`src/rtl/twiddle_gen_seq.sv`:
```
// Sequential twiddle generator: BASE^brv(k) mod Q by square-and-multiply
// on one shared multiplier/reducer, valid/ready on both sides.
module twiddle_gen_seq #(
  parameter int Q        = 3329,
  parameter int ZETA     = 17,
  parameter int ZETA_INV = 1175,
  parameter int LOGN     = 7,
  parameter int W        = 12
) (
  input  logic            clk,
  input  logic            rst_n,
  input  logic            in_valid,
  output logic            in_ready,
  input  logic [LOGN-1:0] in_index,
  input  logic            in_inv,
  output logic            out_valid,
  input  logic            out_ready,
  output logic [W-1:0]    out_phi,
  output logic [LOGN-1:0] out_index,
  output logic            busy
);

  localparam int CW = (LOGN > 1) ? $clog2(LOGN) : 1;

  localparam logic [1:0] S_IDLE = 2'd0;
  localparam logic [1:0] S_SQR  = 2'd1;
  localparam logic [1:0] S_MUL  = 2'd2;
  localparam logic [1:0] S_DONE = 2'd3;

  localparam logic [2*W-1:0] PQ   = (2*W)'(Q);
  localparam logic [W-1:0]   BFWD = W'(ZETA);
  localparam logic [W-1:0]   BINV = W'(ZETA_INV);

  if ((2 ** W) <= Q) begin : g_bad_w
    $error("twiddle_gen_seq: 2**W must exceed Q");
  end

  logic [1:0]      state;
  logic [W-1:0]    acc;
  logic [W-1:0]    base;
  logic [LOGN-1:0] e;
  logic [LOGN-1:0] idx;
  logic [CW-1:0]   cnt;

  logic [W-1:0]    opb;
  logic [2*W-1:0]  prod;
  logic [W-1:0]    red;
  logic            ebit;

  function automatic logic [LOGN-1:0] brv(input logic [LOGN-1:0] k);
    logic [LOGN-1:0] r;
    r = '0;
    for (int i = 0; i < LOGN; i++) r[i] = k[LOGN-1-i];
    return r;
  endfunction

  assign in_ready = (state == S_IDLE);
  assign busy     = (state == S_SQR) || (state == S_MUL);
  assign ebit     = e[cnt];

  // One multiplier: squares in SQR, multiplies by base in MUL.
  always_comb begin
    opb  = (state == S_SQR) ? acc : base;
    prod = {{W{1'b0}}, acc} * {{W{1'b0}}, opb};
    red  = W'(prod % PQ);
  end

  always_ff @(posedge clk or negedge rst_n) begin
    if (!rst_n) begin
      state     <= S_IDLE;
      acc       <= W'(1);
      base      <= '0;
      e         <= '0;
      idx       <= '0;
      cnt       <= '0;
      out_valid <= 1'b0;
      out_phi   <= '0;
      out_index <= '0;
    end else begin
      case (state)
        S_IDLE: begin
          if (in_valid) begin
            e     <= brv(in_index);
            base  <= in_inv ? BINV : BFWD;
            idx   <= in_index;
            acc   <= W'(1);
            cnt   <= CW'(LOGN - 1);
            state <= S_SQR;
          end
        end
        S_SQR: begin
          acc   <= red;
          state <= S_MUL;
        end
        S_MUL: begin
          if (ebit) acc <= red;
          if (cnt == '0) begin
            out_phi   <= ebit ? red : acc;
            out_index <= idx;
            out_valid <= 1'b1;
            state     <= S_DONE;
          end else begin
            cnt   <= cnt - CW'(1);
            state <= S_SQR;
          end
        end
        default: begin
          if (out_ready) begin
            out_valid <= 1'b0;
            state     <= S_IDLE;
          end
        end
      endcase
    end
  end

endmodule
```
`config.mk`:
```
export PLATFORM = ihp-sg13g2
export DESIGN_NAME = twiddle_gen_seq
export DESIGN_NICKNAME = d
export VERILOG_FILES = /design/src/rtl/twiddle_gen_seq.sv
export SDC_FILE = /design/constraint.sdc
export NUM_CORES = 1
export LEC_CHECK = 0
export ABC_AREA = 0
export BUFFER_PORTS_ARGS = -buffer_cell sg13g2_buf_2
export CAP_MARGIN = 10
export CORE_MARGIN = 22
export CORE_UTILIZATION = 50
export DETAILED_ROUTE_END_ITERATION = 7
export GPL_ROUTABILITY_DRIVEN = 0
export PLACE_DENSITY_LB_ADDON = 0.3
export RECOVER_POWER = 50
export SLEW_MARGIN = 40
export SYNTH_ARGS = -nofsm -noshare
export SYNTH_HDL_FRONTEND = slang
export SYNTH_SLANG_ARGS = --single-unit
```
`constraint.sdc`:
```
create_clock -name clk -period 14.64 [get_ports clk]
set_input_delay 1.464 -clock clk [delete_from_list [all_inputs] [get_ports clk]]
set_output_delay 1.464 -clock clk [all_outputs]
set_load 0.02 [all_outputs]
```
==> results of run 1 <==
-- layer usage --
metal	track usage	wire, um
Metal5	0	55
Metal4	0.00271	4670
Metal3	0.149	27800
Metal2	0.243	31700
-- logic make-up (layout without fill, tap and decap cells) --
kind of cell	Yosys count	count (layout)	synth area share
and+or+nand+nor	1184	1184	0.360
AOI/OAI and AO/OA	684	684	0.239
buffers and inverters	444	286	0.158
xor gates and xnor gates	238	238	0.115
muxes	88	88	0.0544
DFF	46	46	0.0747
-- final cells by class --
class	instances	share of cell area
clock buffers	9	0.00772
flip-flops and latches	46	0.0819
inverters	81	0.0164
multi-input cells	2194	0.841
clock inverters	2	0.000396
repair buffers	194	0.0527
-- sequential cells by signal (all words and copies together) (netlist names) --
name and cells:
acc 12, base 2, cnt 3, e 6, idx 1, out_index 7, out_phi 12, out_valid 1
state 2
-- synth_stat cells, types with 25 or more instances --
| library cell | count |
|---|---|
| dfrbpq_1 | 46 |
| buf_8 | 46 |
| a221oi_1 | 70 |
| buf_4 | 64 |
| nor3_1 | 77 |
| and2_1 | 108 |
| nand2b_1 | 56 |
| nand4_1 | 60 |
| mux2_1 | 84 |
| nor2b_1 | 28 |
| inv_1 | 76 |
| or2_1 | 49 |
| nor2_1 | 201 |
| xor2_1 | 66 |
| buf_2 | 110 |
| and3_1 | 30 |
| nand3_1 | 124 |
| nor4_1 | 25 |
| a21oi_2 | 28 |
| o21ai_1 | 244 |
| a22oi_1 | 68 |
| nand2_1 | 286 |
| xnor2_1 | 172 |
| a21o_1 | 85 |
| a21oi_1 | 184 |
| buf_1 | 136 |
-- through the flow --
step | instance area, um^2 | hold slack, ns | instances | setup TNS (ns)
floorplan | 30200 | 0.299 | 2684 | 0
global placement | 27100 | 0.275 | 2491 | 0
detailed placement | 27100 | 0.285 | 2491 | 0
CTS | 27400 | 0.293 | 2502 | 0
global route | 27500 | 0.310 | 2526 | -0.0107
finish | 27500 | 0.293 | 2526 | 0
-- critical path: cells and delay by family, from the launching register on --
kind / cells / cell delay (ns)
AOI/OAI and AO/OA: 31 / 5.28
and+or+nand+nor: 22 / 4.06
buffers and inverters: 9 / 1.54
xor gates and xnor gates: 6 / 1.44
muxes: 4 / 0.78
DFF: 1 / 0.27
-- path summary, 6_finish.rpt --
kind / from / end
setup / recovery: state[1]$_DFFE_PN0P_ / acc[0]$_DFFE_PN1P_
setup reg to reg: state[1]$_DFFE_PN0P_ / acc[0]$_DFFE_PN1P_
hold reg to reg: out_index[6]$_DFFE_PN0P_ / out_index[6]$_DFFE_PN0P_
max in group asynchronous: rst_n / base[7]$_DFFE_PN0P_
hold / removal: out_index[6]$_DFFE_PN0P_ / out_index[6]$_DFFE_PN0P_
min in group asynchronous: rst_n / out_phi[1]$_DFFE_PN0P_
==> impl_metrics.env, run 1 <==
export IMPL_ios=34
export IMPL_rows=64
export IMPL_vias=18200
export IMPL_cts_buffers=9
export IMPL_slew_headroom=0.787
export IMPL_worstSetupEndpointType="flip-flop"
export IMPL_syn2layout_area_growth_pct=-8.77
export IMPL_cts_buffer_depth=2
export IMPL_synthTopCellsByArea="xnor2_1 8.3%, dfrbpq_1 7.5%, o21ai_1 7.3%, nand2_1 6.9%, a21oi_1 5.5%"
export IMPL_synth_area_leader_cell="xnor2_1"
export IMPL_synth_area_mm2=0.0302
export IMPL_drv_fanout=0
export IMPL_reg2reg_depth=72
export IMPL_drive_above_1_share=0.0546
export IMPL_hold_viol=0
export IMPL_routedWlPerCell_um=25.4
export IMPL_finalSetupViolations=0
export IMPL_track_usage=0.0960
export IMPL_final_cell_mix="286 x nand2_1, 244 x o21ai_1, 201 x nor2_1"
export IMPL_multiInputGateArea_mm2=0.0231
export IMPL_ys_warnings_count=1
export IMPL_tap_cells=0
export IMPL_clk_insertion_delay_late_ns=0.17
export IMPL_htreeDepth=3
export IMPL_grt_pass1_wl_um=103000
export IMPL_core_area_mm2=0.0593
export IMPL_min_path_cells=2
export IMPL_routed_via_density=7.19
export IMPL_fmax_mhz=73.9
export IMPL_hold_buffers=0
export IMPL_final_core_util=0.464
export IMPL_cts_setup_buffers=0
export IMPL_worstMarginPinSlew_ns=0.535
export IMPL_required_ns=14.68
export IMPL_post_place_ws_ns=0.620
export IMPL_cts_tree="built"
export IMPL_min_period_ns=13.54
export IMPL_yosysUniqueCellTypes=43
export IMPL_die_w_um=290
export IMPL_grt_pass1_vias=16900
export IMPL_cpMaxStageDelayCell="nand3_1"
export IMPL_hold_path_class="flip-flop to flip-flop"
export IMPL_postSynthCellCount=2684
export IMPL_startpoint_type="flip-flop"
export IMPL_drt_total_wl_um=64200
export IMPL_dr_first_iter_drc_count=1410
export IMPL_r2r_slack_ns=1.10
export IMPL_slew_viol_final=0
export IMPL_critPathArrivalTime_ns=13.58
export IMPL_yosysSeqAreaShare=0.0747
export IMPL_ys_ff_latch=46
export IMPL_initial_core_util=0.508
export IMPL_fin_nets=2538
export IMPL_fill_cells=3816
export IMPL_cts_clk_slew_worst_paths_ns=0.03
export IMPL_status="complete, no violations"
export IMPL_crit_type="flip-flop to flip-flop"
export IMPL_seqCellArea_mm2=0.00225
export IMPL_place_detailed_hpwl_um=53400
export IMPL_critPathMaxStageDelay_ns=0.34
export IMPL_io_buffers=33
export IMPL_n_antenna_cell=0
export IMPL_syn_area_per_cell_um2=11.2
export IMPL_setup_ws_ns=1.10
export IMPL_ys_flop_type="dfrbpq_1"
export IMPL_antenna_found_initial=0
export IMPL_cts_resized=0
export IMPL_drv_cap=0
export IMPL_drc=0
export IMPL_die_area_mm2=0.0838
export IMPL_ant_nets=0
export IMPL_die_height_um=290
export IMPL_period_share=0.925
export IMPL_critPathMaxFanout=8
export IMPL_critPathMostFrequentCell="o21ai_1"
export IMPL_synth_top_area_frac=0.0828
export IMPL_final_common_cell="nand2_1"
export IMPL_root_buffer="buf_8"
export IMPL_grt_max_degree=9
export IMPL_clock_skew_ns=0.00245
export IMPL_gr_total_overflow=0
export IMPL_synth_nets=2696
export IMPL_clock_sinks=46
export IMPL_first_pass_iters=5
Power of run 1 is not shown: default switching activity piles up to over one toggle a cycle in this logic, so the estimate is an artifact.
==> run 2, diff against run 1 <==
Clock period 14.64 ns to 12 ns, I/O delays scaled along.
==> run 2 against run 1 <==
  * Sequential share of layout area shrank 0.69 points
  * Worst setup slack lost 0.70 ns
  * Global-route usage is essentially flat
  * Wire length grew 5.5%
  * Register-to-register slack lost 0.70 ns
==> impl_metrics.env, run 2 (synthesized netlist as in run 1, its figures left out) <==
export IMPL_status="complete, no violations"
export IMPL_final_cell_mix="392 x buf_1, 276 x nand2_1, 244 x o21ai_1"
export IMPL_grt_pass1_wl_um=103000
export IMPL_worst_path_buf_inv=12
export IMPL_routed_via_density=6.88
export IMPL_cts_clk_slew_worst_paths_ns=0.03
export IMPL_vias=19400
export IMPL_hold_viol=0
export IMPL_critPathLaunch="acc[9]$_DFFE_PN0P_"
export IMPL_period_share=0.967
export IMPL_drive_above_1_share=0.0958
export IMPL_ant_nets=0
export IMPL_worstMarginPinSlew_ns=0.577
export IMPL_fin_nets=2830
export IMPL_cts_buffer_depth=2
export IMPL_die_height_um=290
export IMPL_place_detailed_hpwl_um=53700
export IMPL_grt_pass1_vias=17400
export IMPL_wl_metal4_um=5200
export IMPL_root_buffer="buf_8"
export IMPL_htreeDepth=3
export IMPL_core_area_mm2=0.0593
export IMPL_antenna_found_initial=0
export IMPL_critPathMostFrequentCell="a221oi_1"
export IMPL_wl_metal3_um=28900
export IMPL_wl_metal2_um=33700
export IMPL_clock_sinks=46
export IMPL_slew_viol_final=0
export IMPL_critPathMaxStageDelay_ns=0.30
export IMPL_io_buffers=33
export IMPL_tap_cells=0
export IMPL_rows=64
export IMPL_slew_headroom=0.770
export IMPL_setup_ws_ns=0.397
export IMPL_die_area_mm2=0.0838
export IMPL_ios=34
export IMPL_initial_core_util=0.508
export IMPL_min_period_ns=11.60
export IMPL_finalSetupTns_ns=0
export IMPL_track_usage=0.0962
export IMPL_cts_tree="built"
export IMPL_hold_path_class="flip-flop to flip-flop"
export IMPL_first_pass_iters=5
export IMPL_critPathMaxFanout=8
export IMPL_post_place_ws_ns=-0.0759
export IMPL_fill_cells=3728
export IMPL_die_w_um=290
export IMPL_drv_cap=0
export IMPL_required_ns=12.04
export IMPL_drc=0
export IMPL_dr_first_iter_drc_count=1298
export IMPL_critPathArrivalTime_ns=11.65
export IMPL_drv_fanout=0
export IMPL_path_delay_family="simple AND/OR/NAND/NOR gates"
export IMPL_crit_type="flip-flop to flip-flop"
export IMPL_n_antenna_cell=0
export IMPL_routedWlPerCell_um=24.0
export IMPL_final_common_cell="buf_1"
export IMPL_rr_startpoint="acc[9]$_DFFE_PN0P_"
export IMPL_hp_start="out_phi[11]$_DFFE_PN0P_"
export IMPL_drt_total_wl_um=67800
export IMPL_syn2layout_area_growth_pct=-0.102
export IMPL_hold_buffers=0
export IMPL_cts_buffers=9
export IMPL_gr_total_overflow=0
export IMPL_clk_insertion_delay_late_ns=0.17
export IMPL_grt_max_degree=9
export IMPL_fmax_mhz=86.2
export IMPL_cpMaxStageDelayCell="a221oi_1"
export IMPL_worstSetupEndpointType="flip-flop"
export IMPL_largestRegisters="acc: 12 flops, out_phi: 12 flops, out_index: 7 flops"
export IMPL_clock_skew_ns=0.00358
export IMPL_startpoint_type="flip-flop"
export IMPL_finalSetupViolations=0
==> run 2: changes by cell type in the layout (fill, tap and decap cells not counted), sizes merged <==
cell  delta
buf    +292
==> run 2: stage by stage <==
step / hold slack [ns] / utilization / std cells / area, um^2
6_report: 0.296 / 0.508 / 2818 / 30100
5_1_grt: 0.315 / 0.508 / 2818 / 30100
4_1_cts: 0.297 / 0.473 / 2591 / 28100
3_5_place_dp: 0.281 / 0.467 / 2567 / 27700
3_3_place_gp: 0.275 / 0.467 / 2567 / 27700
2_1_floorplan: 0.299 / - / 2684 / 30200
==> run 2: layer usage <==
layer | GRT usage | share of wire | vias to the layer above
Metal4 | 0.00353 | 0.077 | 4
Metal5 | 0 | 0.00035 | -
Metal3 | 0.150 | 0.43 | 918
Metal2 | 0.241 | 0.50 | 8937
Metal1 | - | - | 9530
==> run 2: worst register-to-register path: cells and delay by family, from the launching register on <==
kind                   cells  stage delay [ns]
AND/OR/NAND/NOR           29             4.44
AO/OA/AOI/OAI             26             3.75
buffers and inverters     12             1.64
multiplexers               4             0.73
XOR/XNOR                   4             0.66
flip-flops                 1             0.23
==> run 2: area by class of cell <==
class,count,area [um^2],share of cell area
Sequential cell,46,2260,0.0750
Clock inverter,2,10.9,0.000361
Timing Repair Buffer,486,3770,0.125
Inverter,81,455,0.0151
Multi-Input combinational cell,2194,23400,0.777
Clock buffer,9,212,0.00705
==> run 2: repair_timing <==
item,CTS,global route
gates cloned,0,0
hold endpoints to repair,0,0
setup buffers,13,228
endpoints found under the setup margin,13,24
pin swaps,9,130
gates resized for setup,3,104
==> run 2: final timing paths <==
check | to | cells after the start | slack, ns
setup / recovery | acc[0]$_DFFE_PN1P_ | 75 | 0.40
hold / removal | out_phi[11]$_DFFE_PN0P_ | 2 | 0.30
setup reg to reg | acc[0]$_DFFE_PN1P_ | 75 | 0.40
hold reg to reg | out_phi[11]$_DFFE_PN0P_ | 2 | 0.30
max in group asynchronous | cnt[1]$_DFFE_PN0P_ | 4 | 10.09
min in group asynchronous | out_phi[8]$_DFFE_PN0P_ | 2 | 1.42
Power of run 2 is left out for the same reason.
==> run 3, diff against run 2 <==
Clock period 12 ns to 11.3 ns, I/O delays scaled along.
==> run 3 against run 2 <==
  * Critical path depth increased by 7
  * Worst setup slack got worse by 0.35 ns
  * Via count increased by 4.5%
  * Sequential share of layout area decreased by 0.19 points
  * Maximum frequency increased by 3.1%
  * Final cell count increased by 3.2%
  * Largest cell class unchanged
==> impl_metrics.env, run 3 (synthesized netlist as in run 1, its figures left out) <==
export IMPL_status="complete, no violations"
export IMPL_setup_ws_ns=0.0450
export IMPL_routed_via_density=6.97
export IMPL_worstSetupEndpointType="flip-flop"
export IMPL_critPathArrivalTime_ns=11.30
export IMPL_vias=20300
export IMPL_worstMarginPinSlew_ns=0.472
export IMPL_antenna_found_initial=0
export IMPL_fmax_mhz=88.8
export IMPL_first_pass_iters=5
export IMPL_cts_buffers=9
export IMPL_tap_cells=0
export IMPL_grt_pass1_wl_um=107000
export IMPL_clock_sinks=46
export IMPL_dr_first_iter_drc_count=1454
export IMPL_post_place_ws_ns=-0.510
export IMPL_root_buffer="buf_8"
export IMPL_place_detailed_hpwl_um=54500
export IMPL_hold_viol=0
export IMPL_cpMaxStageDelayCell="a221oi_1"
export IMPL_required_ns=11.34
export IMPL_final_cell_mix="445 x buf_1, 269 x nand2_1, 244 x o21ai_1"
export IMPL_ios=34
export IMPL_final_common_cell="buf_1"
export IMPL_critPathMaxStageDelay_ns=0.27
export IMPL_crit_type="flip-flop to flip-flop"
export IMPL_clock_skew_ns=0.00461
export IMPL_ant_nets=0
export IMPL_cts_buffer_depth=2
export IMPL_io_buffers=33
export IMPL_grt_pass1_vias=17900
export IMPL_dpl_cell_area_mm2=0.0282
export IMPL_critPathMaxFanout=8
export IMPL_grt_setup_unrepaired="yes"
export IMPL_clk_insertion_delay_late_ns=0.18
export IMPL_path_delay_family="compound AO/OA/AOI/OAI gates"
export IMPL_fin_nets=2919
export IMPL_dpl_cell_count=2631
export IMPL_drv_cap=0
export IMPL_startpoint_type="flip-flop"
export IMPL_drv_fanout=0
export IMPL_die_height_um=290
export IMPL_core_area_mm2=0.0593
export IMPL_drc=0
export IMPL_rows=64
export IMPL_period_share=0.996
export IMPL_stdcell_count=2907
export IMPL_n_antenna_cell=0
export IMPL_routedWlPerCell_um=24.1
export IMPL_critPathMostFrequentCell="o21ai_1"
export IMPL_slew_viol_final=0
export IMPL_htreeDepth=3
export IMPL_fill_cells=3686
export IMPL_hold_buffers=0
export IMPL_cts_clk_slew_worst_paths_ns=0.03
export IMPL_initial_core_util=0.508
export IMPL_finalSetupViolations=0
export IMPL_worst_path_buf_inv=19
export IMPL_drive_above_1_share=0.117
export IMPL_drt_total_wl_um=70100
export IMPL_cts_tree="built"
export IMPL_slew_headroom=0.812
export IMPL_die_area_mm2=0.0838
export IMPL_largestRegisters="acc: 12 flops, out_phi: 12 flops, out_index: 7 flops"
export IMPL_min_period_ns=11.25
export IMPL_stdcell_area_mm2=0.0310
export IMPL_hold_path_class="flip-flop to flip-flop"
export IMPL_syn2layout_area_growth_pct=2.95
export IMPL_track_usage=0.0996
export IMPL_grt_max_degree=9
export IMPL_gr_total_overflow=0
export IMPL_die_w_um=290
run 3: cell types whose count changed in the layout (fill, tap and decap cells not counted), sizes merged:
cell	previous run	this run
buf	495	584
run 3: per-layer routing:
layer,GRT usage,routed length (um)
Metal3,0.155,29700
Metal4,0.00194,6300
Metal2,0.252,34100
Metal5,0,49
run 3: repair_timing:
action / 4_1_cts / 5_1_grt
endpoints found under the setup margin: 24 / 24
gates resized for setup: 17 / 154
setup buffers: 62 / 208
pin swaps: 36 / 166
run 3: metrics by stage:
stage          TNS (ns)  utilization  hold WS, ns
6_report              0        0.523        0.290
5_1_grt          -14.46        0.523        0.304
4_1_cts               0        0.489        0.286
3_5_place_dp      -9.10        0.476        0.275
3_3_place_gp     -0.948        0.476        0.274
2_1_floorplan         0            -        0.299
run 3: path summary, 6_finish.rpt:
kind	slack [ns]	cells after the start	endpoint	start
hold / removal	0.29	2	out_phi[3]$_DFFE_PN0P_	out_phi[3]$_DFFE_PN0P_
max in group asynchronous	9.36	4	base[7]$_DFFE_PN0P_	rst_n
min in group asynchronous	1.22	1	out_phi[8]$_DFFE_PN0P_	rst_n
setup / recovery	0.05	82	out_phi[2]$_DFFE_PN0P_	state[0]$_DFFE_PN0P_
setup reg to reg	0.05	82	out_phi[2]$_DFFE_PN0P_	state[0]$_DFFE_PN0P_
hold reg to reg	0.29	2	out_phi[3]$_DFFE_PN0P_	out_phi[3]$_DFFE_PN0P_
run 3: worst register-to-register path: cells and delay by family, from the launching register on:
kind	cells	stage delay (ns)
AOI/OAI and AO/OA	29	3.86
DFF	1	0.18
and+or+nand+nor	27	3.81
muxes	2	0.34
buffers and inverters	19	2.20
xor gates and xnor gates	5	0.76
run 3: cell type report:
cell class                 instances  area (um^2)  area share
clock buffer                       9          212     0.00684
clock inverter                     2         10.9    0.000351
inverter                          81          452      0.0146
multi-input combinational       2194        23500       0.757
sequential                        46         2270      0.0731
timing repair buffer             575         4590       0.148
Power of run 3 is left out for the same reason.
